`config.mk`:
```
export PLATFORM = ihp-sg13g2
export DESIGN_NAME = noise_channel_gen2
export DESIGN_NICKNAME = d
export VERILOG_FILES = /design/src/rtl/noise_channel_gen2.sv
export SDC_FILE = /design/constraint.sdc
export NUM_CORES = 1
export LEC_CHECK = 0
export ABC_CLOCK_PERIOD_IN_PS = 1200
export BUFFER_PORTS_ARGS = -buffer_cell sg13g2_buf_2
export CAP_MARGIN = 20
export CORE_MARGIN = 20
export CORE_UTILIZATION = 44
export CTS_CLUSTER_DIAMETER = 80
export DETAILED_ROUTE_END_ITERATION = 12
export PLACE_DENSITY = 0.66
export SLEW_MARGIN = 15
export SYNTH_ARGS = -nofsm -noshare
export SYNTH_HDL_FRONTEND = slang
export SYNTH_SLANG_ARGS = --single-unit
```
`constraint.sdc`:
```
create_clock -name i_clk -period 1.2 [get_ports i_clk]
set_input_delay 0.18 -clock i_clk [delete_from_list [all_inputs] [get_ports i_clk]]
set_output_delay 0.18 -clock i_clk [all_outputs]
set_load 0.02 [all_outputs]
```
`src/rtl/noise_channel_gen2.sv`:
```
// Noise channel: LFSR noise source stepped by a programmable timer, with a
// 4-bit decaying volume envelope and a registered audio sample output.
// Optional length counter enabled by defining NOISE_LENGTH_COUNTER_EN; without
// it a triggered note runs until reset.
module noise_channel_gen2 #(
   parameter int unsigned LFSR_WIDTH   = 15,
   parameter int unsigned SHORT_TAP    = 6,
   parameter int unsigned PERIOD_WIDTH = 12,
   parameter int unsigned OUT_WIDTH    = 9
) (
   input  logic                    i_clk,
   input  logic                    i_rst_n,
   input  logic                    i_tick_stb,
   input  logic                    i_trigger,
   input  logic [PERIOD_WIDTH-1:0] i_cfg_period,
   input  logic                    i_cfg_mode,
   input  logic [3:0]              i_cfg_volume,
   input  logic                    i_cfg_decay_en,
   input  logic [3:0]              i_cfg_decay_div,
   input  logic [7:0]              i_cfg_length,
   output logic [OUT_WIDTH-1:0]    o_output,
   output logic                    o_active,
   output logic                    o_lfsr_stb
);

   typedef enum logic [0:0] {StIdle, StRun} state_e;

   state_e                  state_q, state_d;
   logic [LFSR_WIDTH-1:0]   lfsr_q, lfsr_d;
   logic [PERIOD_WIDTH-1:0] timer_q, timer_d;
   logic [PERIOD_WIDTH-1:0] period_q, period_d;
   logic                    mode_q, mode_d;
   logic                    decay_en_q, decay_en_d;
   logic [3:0]              div_reload_q, div_reload_d;
   logic [3:0]              div_q, div_d;
   logic [3:0]              volume_q, volume_d;
   logic [OUT_WIDTH-1:0]    out_q, out_d;
   logic                    run;
   logic                    expire;
   logic                    tap_bit;

`ifdef NOISE_LENGTH_COUNTER_EN
   logic [7:0]              length_q, length_d;
`else
   logic                    unused_cfg_length;
   assign unused_cfg_length = ^i_cfg_length;
`endif

   assign run     = (state_q == StRun);
   assign expire  = run && (timer_q == '0);
   // Tap uses the mode latched for the current note, even on a re-trigger edge.
   assign tap_bit = mode_q ? lfsr_q[SHORT_TAP] : lfsr_q[1];

   // Next-state: trigger capture, timer/LFSR stepping, envelope and length
   always_comb begin
      state_d      = state_q;
      lfsr_d       = lfsr_q;
      timer_d      = timer_q;
      period_d     = period_q;
      mode_d       = mode_q;
      decay_en_d   = decay_en_q;
      div_reload_d = div_reload_q;
      div_d        = div_q;
      volume_d     = volume_q;
`ifdef NOISE_LENGTH_COUNTER_EN
      length_d     = length_q;
`endif

      // An expiry steps the LFSR even when a trigger lands on the same clock
      if (expire) begin
         lfsr_d = {lfsr_q[0] ^ tap_bit, lfsr_q[LFSR_WIDTH-1:1]};
      end

      if (i_trigger) begin
         state_d      = StRun;
         period_d     = i_cfg_period;
         mode_d       = i_cfg_mode;
         decay_en_d   = i_cfg_decay_en;
         div_reload_d = i_cfg_decay_div;
         timer_d      = i_cfg_period;
         volume_d     = i_cfg_volume;
         div_d        = i_cfg_decay_div;
`ifdef NOISE_LENGTH_COUNTER_EN
         length_d     = i_cfg_length;
`endif
      end else if (run) begin
         timer_d = expire ? period_q : timer_q - PERIOD_WIDTH'(1);
         if (i_tick_stb && decay_en_q) begin
            if (div_q == '0) begin
               div_d = div_reload_q;
               if (volume_q != '0) begin
                  volume_d = volume_q - 4'd1;
               end
            end else begin
               div_d = div_q - 4'd1;
            end
         end
`ifdef NOISE_LENGTH_COUNTER_EN
         // A zero length stops on the first tick rather than wrapping
         if (i_tick_stb) begin
            if (length_q <= 8'd1) begin
               state_d  = StIdle;
               length_d = '0;
            end else begin
               length_d = length_q - 8'd1;
            end
         end
`endif
      end

      // Sample is gated off on the clock the note ends so IDLE always reads 0
      out_d = '0;
      if (run && (state_d == StRun) && !lfsr_q[0]) begin
         out_d = OUT_WIDTH'(volume_q) << (OUT_WIDTH - 4);
      end
   end

   // State registers with asynchronous active-low reset
   always_ff @(posedge i_clk or negedge i_rst_n) begin
      if (!i_rst_n) begin
         state_q      <= StIdle;
         lfsr_q       <= LFSR_WIDTH'(1);
         timer_q      <= '0;
         period_q     <= '0;
         mode_q       <= 1'b0;
         decay_en_q   <= 1'b0;
         div_reload_q <= '0;
         div_q        <= '0;
         volume_q     <= '0;
         out_q        <= '0;
`ifdef NOISE_LENGTH_COUNTER_EN
         length_q     <= '0;
`endif
      end else begin
         state_q      <= state_d;
         lfsr_q       <= lfsr_d;
         timer_q      <= timer_d;
         period_q     <= period_d;
         mode_q       <= mode_d;
         decay_en_q   <= decay_en_d;
         div_reload_q <= div_reload_d;
         div_q        <= div_d;
         volume_q     <= volume_d;
         out_q        <= out_d;
`ifdef NOISE_LENGTH_COUNTER_EN
         length_q     <= length_d;
`endif
      end
   end

   assign o_output   = out_q;
   assign o_active   = run;
   assign o_lfsr_stb = expire;

endmodule

```
Word level (Yosys, flattened, before mapping)
Cells that the tools add are included.
- add/sub/neg operators: 3
- muxes and demuxes: 15
- bitwise logic cells: 1
- reduce and logical (&&, ||, !) cells: 14
- operator list (operator ; number):
    $mux W12 ; 3
    $mux W4 ; 9
    $logic_not A12 Y1 ; 1
    $sub A12 B1 Y12 const B ; 1
    $mux W9 ; 1
    $reduce_bool A2 Y1 ; 4
    $sub A4 B1 Y4 const B ; 2
    $logic_and A1 B1 Y1 ; 4
    $logic_not A4 Y1 ; 1
    $reduce_and A4 Y1 ; 1
    $reduce_bool A4 Y1 ; 1
    $mux W1 ; 2
    $reduce_and A2 Y1 ; 1
    $logic_not A1 Y1 ; 1
    $xor A1 B1 Y1 ; 1
- register bits after elaboration: 63
- bits of input ports: 34
- output and inout bits: 11
- logic and storage cells: 43

Depth between registers and ports, before layout
Gate-level depths: netlist of the first run.
- depth in word-level cells: 6
- depth in mapped cells: 5
- gate-level depth less buffers: 4

Worst setup path before layout of the first run
No wires, ideal clock.
- kind: register -> register
- start: register timer_q[0]
- end: register timer_q[1]
- setup time: 0.122 ns
- data arrival time: 0.971 ns
- required time: 1.078 ns
- setup slack: 0.107 ns
- cell stages (with the launch flop): 6
- path buffers: 1
- clock period less this slack: 1.093 ns
- cell sequence: dfrbpq_1 -> nor4_2 -> nand4_1 -> buf_4 -> o21ai_1 -> nand2_1
- longest elaborated chain between the ends: 5
- elaborated cells between the ends (all ways): 6
- those cells by class: 1 x add/sub; 3 x mux; 2 x reduce/logical
- ends and longest elaborated chain (element ; RTL line ; RTL):
    from (decl) ; 30 ; logic [PERIOD_WIDTH-1:0] timer_q, timer_d;
    from (signal assigned) ; 137 ; timer_q <= timer_d;
    branches (longest 2 deep; another with $sub A12 B1 Y12) ; -- ;
    $mux W12 (*) ; 87 ; timer_d = expire ? period_q : timer_q - PERIOD_WIDTH'(1);
    $mux W12 (*) ; 86 ; end else if (run) begin
    $mux W12 (*) ; 74 ; if (i_trigger) begin
Mark *: on every way between the ends. The select of a mux whose other input is x is not followed.
A chain may end at the register's enable or synchronous reset.

Worst setup path in the final report of the first run
- start: register timer_q[4]
- end: output port o_lfsr_stb
- longest elaborated chain between the ends: 2
- ends and longest elaborated chain (element ; RTL line ; RTL):
    $logic_not A12 Y1 ; 50 ; assign expire = run && (timer_q == '0);
    $logic_and A1 B1 Y1 ; 50 ;
    to (decl) ; 23 ; output logic o_lfsr_stb
No other way between the ends.

==> impl_metrics.tcl, run 1 <==
set metrics [dict create \
    drv_fanout 1 \
    placedCellCount 310 \
    cts_root_buffer "buf_4" \
    clock_latency_ps 330 \
    antenna_left 0 \
    die_h_um 146 \
    start_util_pct 45.9 \
    nets 372 \
    min_path_type "in2reg" \
    finalHoldViolations 0 \
    fin_util_pct 55.6 \
    place.gp.congestion 0.489 \
    grt_first_pass_wirelength_mm 13.3 \
    tritoncts "done" \
    fin_crit_ps 1250 \
    routed_wl_mm 8.21 \
    final_area_sq_mm 0.00599 \
    seq_area_frac_synth_pct 57.5 \
    p_leak_nw 332 \
    ios 45 \
    setup_tns_ps -49.5 \
    ys_top_cells_by_area "dfrbpq_1 57%, mux2_1 13%, o21ai_1 3.7%" \
    track_usage_pct 5.64 \
    post-route-period-util_pct 104 \
    path_clk_slew_ps 30 \
    path_class "reg2out" \
    crit_arrival_ps 1070 \
    timing.slew.headroom_pct 90.9 \
    synthCells 250 \
    stdcell_count 342 \
    clockBufferDepth 2 \
    num_vias 2030 \
    fin_worst_skew_ps 2.11 \
    area_delta_synth_final_pct 21.2 \
    via_per_inst 5.94 \
    overflow 0 \
    yosysWarnings 1 \
    synthDistinctLibCells 30 \
    final.setup.worst_slack_ps -49.5 \
    fmax_ghz 0.800 \
    synth_area_sq_mm 0.00494 \
    start_kind "register" \
    ys_ff_latch 58 \
    rsz0062_at_grt "true" \
    timing_max_transition_violations_final 0 \
    yosysTopAreaCell "dfrbpq_1" \
    synth_top_area_share_pct 57.5 \
    hold_slack_ps 26.2 \
    diodes 0 \
    violations "fanout limit, setup timing" \
    syn_area_per_cell_sq_um 19.8 \
    drcViolationCount 0 \
    clock-sinks 58 \
    die_area_sq_mm 0.0213 \
    grt_pass1_vias 2150 \
    regToRegSetupSlack_ps 50 \
    hpwlAfterDp_mm 6.03 \
    drt_iter0_drc 110 \
    finalSetupViolCount 1 \
    cp.required_ps 1020 \
    htreeDepth 4 \
    cts_buffers 17 \
    core_area_sq_mm 0.0108 \
    chipWidth_um 146 \
    irDropWorstVdd_v 0.00530 \
    taps 0 \
    worst_pin_slew_ps 229 \
    worstPathMaxFanout 2 \
    grt_max_degree 17 \
    postPlaceCellArea_sq_mm 0.00544 \
    antenna_found_initial 0 \
    rows 27 \
    wl_per_cell_um 24.0 \
    yosys-top-cells-count "58 x dfrbpq_1, 36 x mux2_1, 20 x o21ai_1, 15 x nor2_1, 14 x a22oi_1" \
    port_buffers 31 \
    drive_gt1_share_pct 20.8 \
    status "finished with violations" \
    cp-end-kind "output port" \
    synthFlopType "dfrbpq_1" \
    maxCapViolCount 0 \
    post-synth-top-count-cell "dfrbpq_1" \
    dr.pass1.iters 4 \
    p_per_area_mw_per_mm2 795 \
]
## placed cells by master (no fill, tap or decap), types with 7 or more instances in the layout
master / Yosys / layout
dfrbpq_1: 58 / 52
buf_2: 0 / 39
buf_1: 12 / 37
mux2_1: 36 / 36
o21ai_1: 20 / 20
inv_1: 12 / 18
buf_8: 0 / 17
nor2_1: 15 / 15
a22oi_1: 14 / 14
nand2_1: 13 / 13
a21oi_1: 9 / 9
nor3_1: 8 / 8
nor2b_1: 7 / 7
## power by group
part / switching (W) / internal, W
logic: 0.000179 / 0.000176
clock network: 0.000561 / 0.00102
registers: 0.0000713 / 0.00276
## critical path, stage by stage (launching register included)
cell and delay [ps]:
dfrbpq_1 190, nor4_2 180, and2_2 150, and3_1 140
buf_8 90
## sequential cells by signal, indices dropped and copies added (netlist names)
name          cells
decay_en_q        1
div_q             4
div_reload_q      4
lfsr_q           15
mode_q            1
o_active          1
o_output          4
period_q         12
timer_q          12
volume_q          4
## layer usage
metal   GRT usage (%)  wire [um]
Metal2           13.9       4390
Metal3           9.15       3710
Metal4         0.0649        109
Metal5              0          0
## final timing paths
kind,startpoint,end,cells past startpoint
worst min-delay path,i_cfg_volume[3],volume_q[3],3
max in group asynchronous,i_rst_n,lfsr_q[7],3
worst max register to register,timer_q[2],lfsr_q[13],6
worst min register to register,period_q[9],period_q[9],2
min in group asynchronous,i_rst_n,div_reload_q[0],1
worst max-delay path,timer_q[4],o_lfsr_stb,4
## through the flow
step	worst slack, ps	power, W
after floorplan	107	0.00304
after global placement	79.2	0.00317
after detailed placement	81.7	0.00318
after CTS	-64.5	0.00479
after global routing	-120	0.00493
final	-49.5	0.00476
## kinds of logic (layout without fill, tap and decap cells)
family	Yosys count	after routing	synth area share (%)
simple gates	78	78	14.8
flops	58	58	57.5
compound gates	47	47	9.46
mux	36	36	13.2
buf+inv	26	114	3.67
xor+xnor	4	4	1.17
other cells	1	5	0.147
## final cells by class
| class | count | area (sq um) |
|---|---|---|
| tie | 5 | 36.3 |
| timing repair buffer | 79 | 677 |
| sequential | 58 | 2850 |
| fill | 598 | 4790 |
| clock inverter | 6 | 32.7 |
| clock buffer | 17 | 392 |
| multi-input combinational | 165 | 1940 |
| inverter | 12 | 65.3 |
## repair_timing
| item | in CTS | in global routing |
|---|---|---|
| cloned | 0 | 0 |
| pin swaps | 3 | 2 |
| setup buffers | 6 | 2 |
| gates resized for setup | 9 | 2 |
| endpoints found under the setup margin | 1 | 20 |
| endpoints found under the hold margin | 0 | 1 |
| hold buffers | 0 | 1 |
Note: power is estimated with default switching activity, not from simulation.
==> inputs of run 2 (changes only) <==
Settings changed: ABC_AREA set to 1, GPL_ROUTABILITY_DRIVEN set to 0, MAX_ROUTING_LAYER set to Metal4.
==> impl_metrics.tcl, run 2 <==
set metrics [dict create \
    yosysTopAreaCell "dfrbpq_1" \
    timing.slew.headroom_pct 91.3 \
    die_area_sq_mm 0.0217 \
    chipWidth_um 147 \
    drt_iter0_drc 90 \
    pwr-share-clk_pct 34.2 \
    clock_latency_ps 330 \
    syn_area_per_cell_sq_um 15.8 \
    p_leak_nw 325 \
    reg_top3 "lfsr_q: 15 flops, period_q: 12 flops, timer_q: 12 flops" \
    synth_area_sq_mm 0.00508 \
    violations "fanout limit, setup timing" \
    hold_slack_ps 20.3 \
    nets 447 \
    status "finished with violations" \
    dr.pass1.iters 4 \
    ys_top_cells_by_area "dfrbpq_1 56%, nand2_1 9.6%, o21ai_1 6.6%" \
    preCtsSetupSlack_ps -11.3 \
    overflow 0 \
    path_buf_inv 1 \
    path_class "reg2out" \
    clockBufferDepth 2 \
    grt_first_pass_wirelength_mm 14.4 \
    path_clk_slew_ps 30 \
    p_sw_w 0.000878 \
    diodes 0 \
    regArea_sq_mm 0.00284 \
    timing_max_transition_violations_final 0 \
    stdcell_count 426 \
    crit_arrival_ps 1210 \
    ios 45 \
    hpwlAfterDp_mm 6.47 \
    regMostFlops "lfsr_q" \
    die_h_um 147 \
    crit_chain "nor3_2, nand2b_1, nor3_2, nand2_2, nor3_2, buf_2" \
    rows 27 \
    port_buffers 31 \
    yosysWarnings 1 \
    cpLargestDelayFamily "simple AND/OR/NAND/NOR gates" \
    total_power_w 0.00494 \
    clock-sinks 58 \
    num_vias 2355 \
    track_usage_pct 8.32 \
    multi_input_area_sq_mm 0.00184 \
    via_per_inst 5.53 \
    routed_wl_mm 8.83 \
    final.setup.worst_slack_ps -192 \
    p_per_area_mw_per_mm2 792 \
    cp.required_ps 1020 \
    internal_power_w 0.00406 \
    fin_crit_ps 1390 \
    cp_common_cell "nor3_2" \
    fin_util_pct 57.1 \
    maxCapViolCount 0 \
    grt_max_degree 17 \
    final_common_cell "nand2_1" \
    antenna_left 0 \
    irDropWorstVdd_v 0.00979 \
    finalHoldViolations 0 \
    taps 0 \
    grt_pass1_vias 2499 \
    start_kind "register" \
    synthDistinctLibCells 28 \
    drive_gt1_share_pct 17.4 \
    sw_frac_of_total_pct 17.8 \
    start_util_pct 46.5 \
    wl_per_cell_um 20.7 \
    worstPathMaxFanout 2 \
    fmax_ghz 0.719 \
    combinationalPowerShare_pct 8.3 \
    placedCellCount 388 \
    synthCells 322 \
    cp-end-kind "output port" \
    drcViolationCount 0 \
    min_path_type "in2reg" \
    cts_root_buffer "buf_4" \
    core_area_sq_mm 0.0109 \
    htreeDepth 4 \
    drv_fanout 1 \
    rsz0062_at_grt "true" \
    seq_area_frac_synth_pct 56.0 \
    synth_top_area_share_pct 56.0 \
    yosys-top-cells-count "67 x nand2_1, 58 x dfrbpq_1, 42 x inv_1, 37 x o21ai_1, 17 x nor2_1" \
    mostFrequentLayoutCells "67 x nand2_1, 56 x dfrbpq_1, 52 x buf_1, 48 x inv_1, 37 x o21ai_1" \
    largest_reg_flops 15 \
    finalSetupViolCount 2 \
    cpMaxStageDelayCell "dfrbpq_1" \
    post-route-period-util_pct 116 \
    synthFlopType "dfrbpq_1" \
    seqPwrFrac_pct 57.6 \
    cts_buffers 17 \
    worst_pin_slew_ps 218 \
    cpPeakStageDelay_ps 180 \
    area_delta_synth_final_pct 22.9 \
    ys_ff_latch 58 \
    nFillCells 613 \
    fin_worst_skew_ps 4.46 \
    post-synth-top-count-cell "nand2_1" \
    tritoncts "done" \
    antenna_found_initial 0 \
]
==> run 2: cell count changes after synthesis, moves of 12 or more <==
cell     delta
nand2_1    +54
mux2_1     -33
inv_1      +30
o21ai_1    +17
nand4_1    +12
==> run 2: per-stage QoR <==
step                      TNS [ps]  instance area [sq um]
final                         -200                   6240
after global routing         -1900                   6240
after CTS                     -264                   6200
after detailed placement     -19.3                   5660
after global placement           0                   5660
after floorplan               -149                   5110
==> run 2: cell families after synthesis <==
kind of cell / Yosys count / share of synthesized area [%]
AOI/OAI and AO/OA: 66 / 12.4
other: 1 / 0.143
muxes: 3 / 1.07
DFF: 58 / 56.0
buffers and inverters: 62 / 7.90
and+or+nand+nor: 126 / 20.8
xor gates and xnor gates: 6 / 1.72
==> run 2: area by class of cell <==
| cell class | instances | area share [%] |
|---|---|---|
| clock inverters | 6 | 0.523 |
| inverters | 43 | 3.78 |
| repair buffers | 87 | 12.7 |
| clock buffers | 26 | 7.33 |
| tie cells | 5 | 0.581 |
| multi-input cells | 201 | 29.5 |
| flip-flops and latches | 58 | 45.6 |
==> run 2: worst reg2reg max path, stage by stage, from the launching register on <==
cell and delay, ps:
dfrbpq_1 180, nor3_2 110, nand2b_1 110, nor3_2 140, nand2_2 90, nor3_2 120, buf_1 110, buf_4 120
nand2_1 60, o21ai_1 40
==> run 2: power groups by stage <==
| stage | logic, W | registers [W] | clock network, W |
|---|---|---|---|
| floorplan | 0.000229 | 0.00287 | 0 |
| global placement | 0.000388 | 0.00286 | 0 |
| detailed placement | 0.000395 | 0.00287 | 0 |
| CTS | 0.000401 | 0.00284 | 0.00173 |
| global route | 0.000462 | 0.00286 | 0.00182 |
| finish | 0.000408 | 0.00284 | 0.00169 |
==> run 2: per-layer routing <==
layer / wire (um) / part of all wire [%] / up-vias / track usage (%)
Metal4: 93 / 1.1 / 0 / 0
Metal5: 0 / 0 / - / -
Metal1: - / - / 1294 / -
Metal2: 4850 / 55 / 1041 / 14.8
Metal3: 3890 / 44 / 20 / 9.73
==> run 2: final timing paths <==
path / from / cells after the start / endpoint / slack [ps]
hold reg to reg: lfsr_q[3] / 2 / lfsr_q[3] / 290
setup / recovery: timer_q[7] / 6 / o_lfsr_stb / -190
max in group asynchronous: i_rst_n / 3 / timer_q[5] / 740
min in group asynchronous: i_rst_n / 1 / lfsr_q[10] / 110
hold / removal: i_cfg_period[2] / 3 / period_q[2] / 20
setup reg to reg: timer_q[7] / 9 / lfsr_q[4] / -10
==> run 2: timing repair <==
action / CTS / global route
hold buffers: 0 / 1
pin swaps: 2 / 7
gates cloned: 0 / 0
setup endpoints to repair: 8 / 29
gates resized for setup: 5 / 2
hold endpoints to repair: 0 / 1
setup buffers: 2 / 5
==> inputs of run 3 (changes only) <==
Settings changed: ABC_CLOCK_PERIOD_IN_PS 1200 to 1700.
Clock period 1.2 ns to 1.7 ns, I/O delays scaled along.
==> impl_metrics.tcl, run 3 (synthesized netlist as in run 2, its figures left out) <==
set metrics [dict create \
    grt_pass1_vias 2365 \
    die_area_sq_mm 0.0217 \
    maxCapViolCount 0 \
    via_per_inst 5.56 \
    hold_buffers 0 \
    combinationalPowerShare_pct 7.5 \
    reg_top3 "lfsr_q: 15 flops, period_q: 12 flops, timer_q: 12 flops" \
    cp.required_ps 1440 \
    min_path_type "in2reg" \
    drcViolationCount 0 \
    start_util_pct 46.5 \
    path_class "reg2out" \
    p_per_area_mw_per_mm2 570 \
    die_h_um 147 \
    htreeDepth 4 \
    fin_crit_ps 1560 \
    fin_util_pct 54.1 \
    drive_gt1_share_pct 14.6 \
    sw_frac_of_total_pct 17.1 \
    hold_slack_ps 94.3 \
    p_leak_nw 336 \
    total_power_w 0.00337 \
    diodes 0 \
    rows 27 \
    violations "fanout limit" \
    grt_first_pass_wirelength_mm 13.7 \
    regMostFlops "lfsr_q" \
    clock-sinks 58 \
    path_clk_slew_ps 30 \
    clockBufferDepth 2 \
    preCtsSetupSlack_ps 234 \
    status "finished with violations" \
    reg2reg_depth 9 \
    antenna_found_initial 0 \
    taps 0 \
    pwr-share-clk_pct 32.6 \
    crit_arrival_ps 1310 \
    cpMaxStageDelayCell "dfrbpq_1" \
    port_buffers 31 \
    ios 45 \
    irDropWorstVdd_v 0.00796 \
    mostFrequentLayoutCells "67 x nand2_1, 57 x dfrbpq_1, 48 x inv_1, 37 x o21ai_1, 36 x buf_1" \
    nets 427 \
    timing.slew.headroom_pct 89.1 \
    postPlaceCellArea_sq_mm 0.00545 \
    post-route-period-util_pct 91.8 \
    area_delta_synth_final_pct 16.4 \
    crit_chain "nor3_1, nand2b_1, nor3_2, nand2_2, nor3_2, buf_2" \
    finalHoldViolations 0 \
    routed_wl_mm 8.26 \
    overflow 0 \
    start_kind "register" \
    hpwlAfterDp_mm 6.31 \
    finalSetupViolCount 0 \
    p_sw_w 0.000576 \
    cts_root_buffer "buf_4" \
    wl_per_cell_um 20.8 \
    cp-end-kind "output port" \
    fin_worst_skew_ps 2.36 \
    clock_latency_ps 320 \
    whs_path_depth 3 \
    final.setup.worst_slack_ps 139 \
    final_area_sq_mm 0.00591 \
    antenna_left 0 \
    seqPwrFrac_pct 59.9 \
    timing_max_transition_violations_final 0 \
    internal_power_w 0.00279 \
    drt_iter0_drc 73 \
    cp_common_cell "nor3_2" \
    fmax_ghz 0.641 \
    chipWidth_um 147 \
    num_vias 2207 \
    worst_pin_slew_ps 272 \
    drv_fanout 1 \
    final_common_cell "nand2_1" \
    cpPeakStageDelay_ps 210 \
    track_usage_pct 7.71 \
    worstPathMaxFanout 5 \
    core_area_sq_mm 0.0109 \
    tritoncts "done" \
    grt_max_degree 17 \
    largest_reg_flops 15 \
    cts_buffers 17 \
    dr.pass1.iters 4 \
]
## run 3: changes by cell type in the layout (fill, tap and decap cells not counted), sizes merged
| cell | previous run | this run |
|---|---|---|
| dlygate4sd3 | 1 | 0 |
| buf | 112 | 84 |
## run 3: power groups by stage
| stage | Sequential, W | Clock [W] | Combinational, W |
|---|---|---|---|
| 3_5_place_dp | 0.00203 | 0 | 0.000253 |
| 3_3_place_gp | 0.00203 | 0 | 0.000248 |
| 6_report | 0.00201 | 0.00110 | 0.000252 |
| 4_1_cts | 0.00201 | 0.00112 | 0.000255 |
| 5_1_grt | 0.00202 | 0.00118 | 0.000287 |
| 2_1_floorplan | 0.00203 | 0 | 0.000162 |
## run 3: stage by stage
step	instances	TNS [ps]
global route	397	-2.41
CTS	394	0
floorplan	326	0
finish	397	0
global placement	370	0
detailed placement	370	0
## run 3: repair_timing
action	CTS	global route
pin swaps	1	2
gates cloned	0	0
endpoints found under the setup margin	1	4
gates resized for setup	0	1
hold endpoints to repair	0	0
setup buffers	1	3
## run 3: layer usage
metal	part of all wire (%)	GRT usage (%)	wire length, um	vias up
Metal1	-	-	-	1239
Metal3	44	9.06	3660	12
Metal4	0.64	0	53	0
Metal5	0	-	0	-
Metal2	55	13.6	4550	956
## run 3: worst paths after layout
check,startpoint,endpoint,slack (ps)
setup / recovery,timer_q[6],o_lfsr_stb,140
hold / removal,i_cfg_volume[3],volume_q[3],90
setup reg to reg,timer_q[6],lfsr_q[2],230
hold reg to reg,lfsr_q[11],lfsr_q[10],290
max in group asynchronous,i_rst_n,div_reload_q[2],1040
min in group asynchronous,i_rst_n,timer_q[9],130
## run 3: cell type report
class	instances	area (sq um)
multi-input cells	201	1830
tie cells	5	36.3
repair buffers	67	543
flip-flops and latches	58	2840
clock inverters	6	32.7
inverters	43	236
fillers	652	5020
clock buffers	17	392
## run 3: worst max-delay path, delay by kind of cell, from the launching register on
kind,cells,cell delay (ps)
flip-flops,1,210
AND/OR/NAND/NOR,5,630
buffers and inverters,1,140
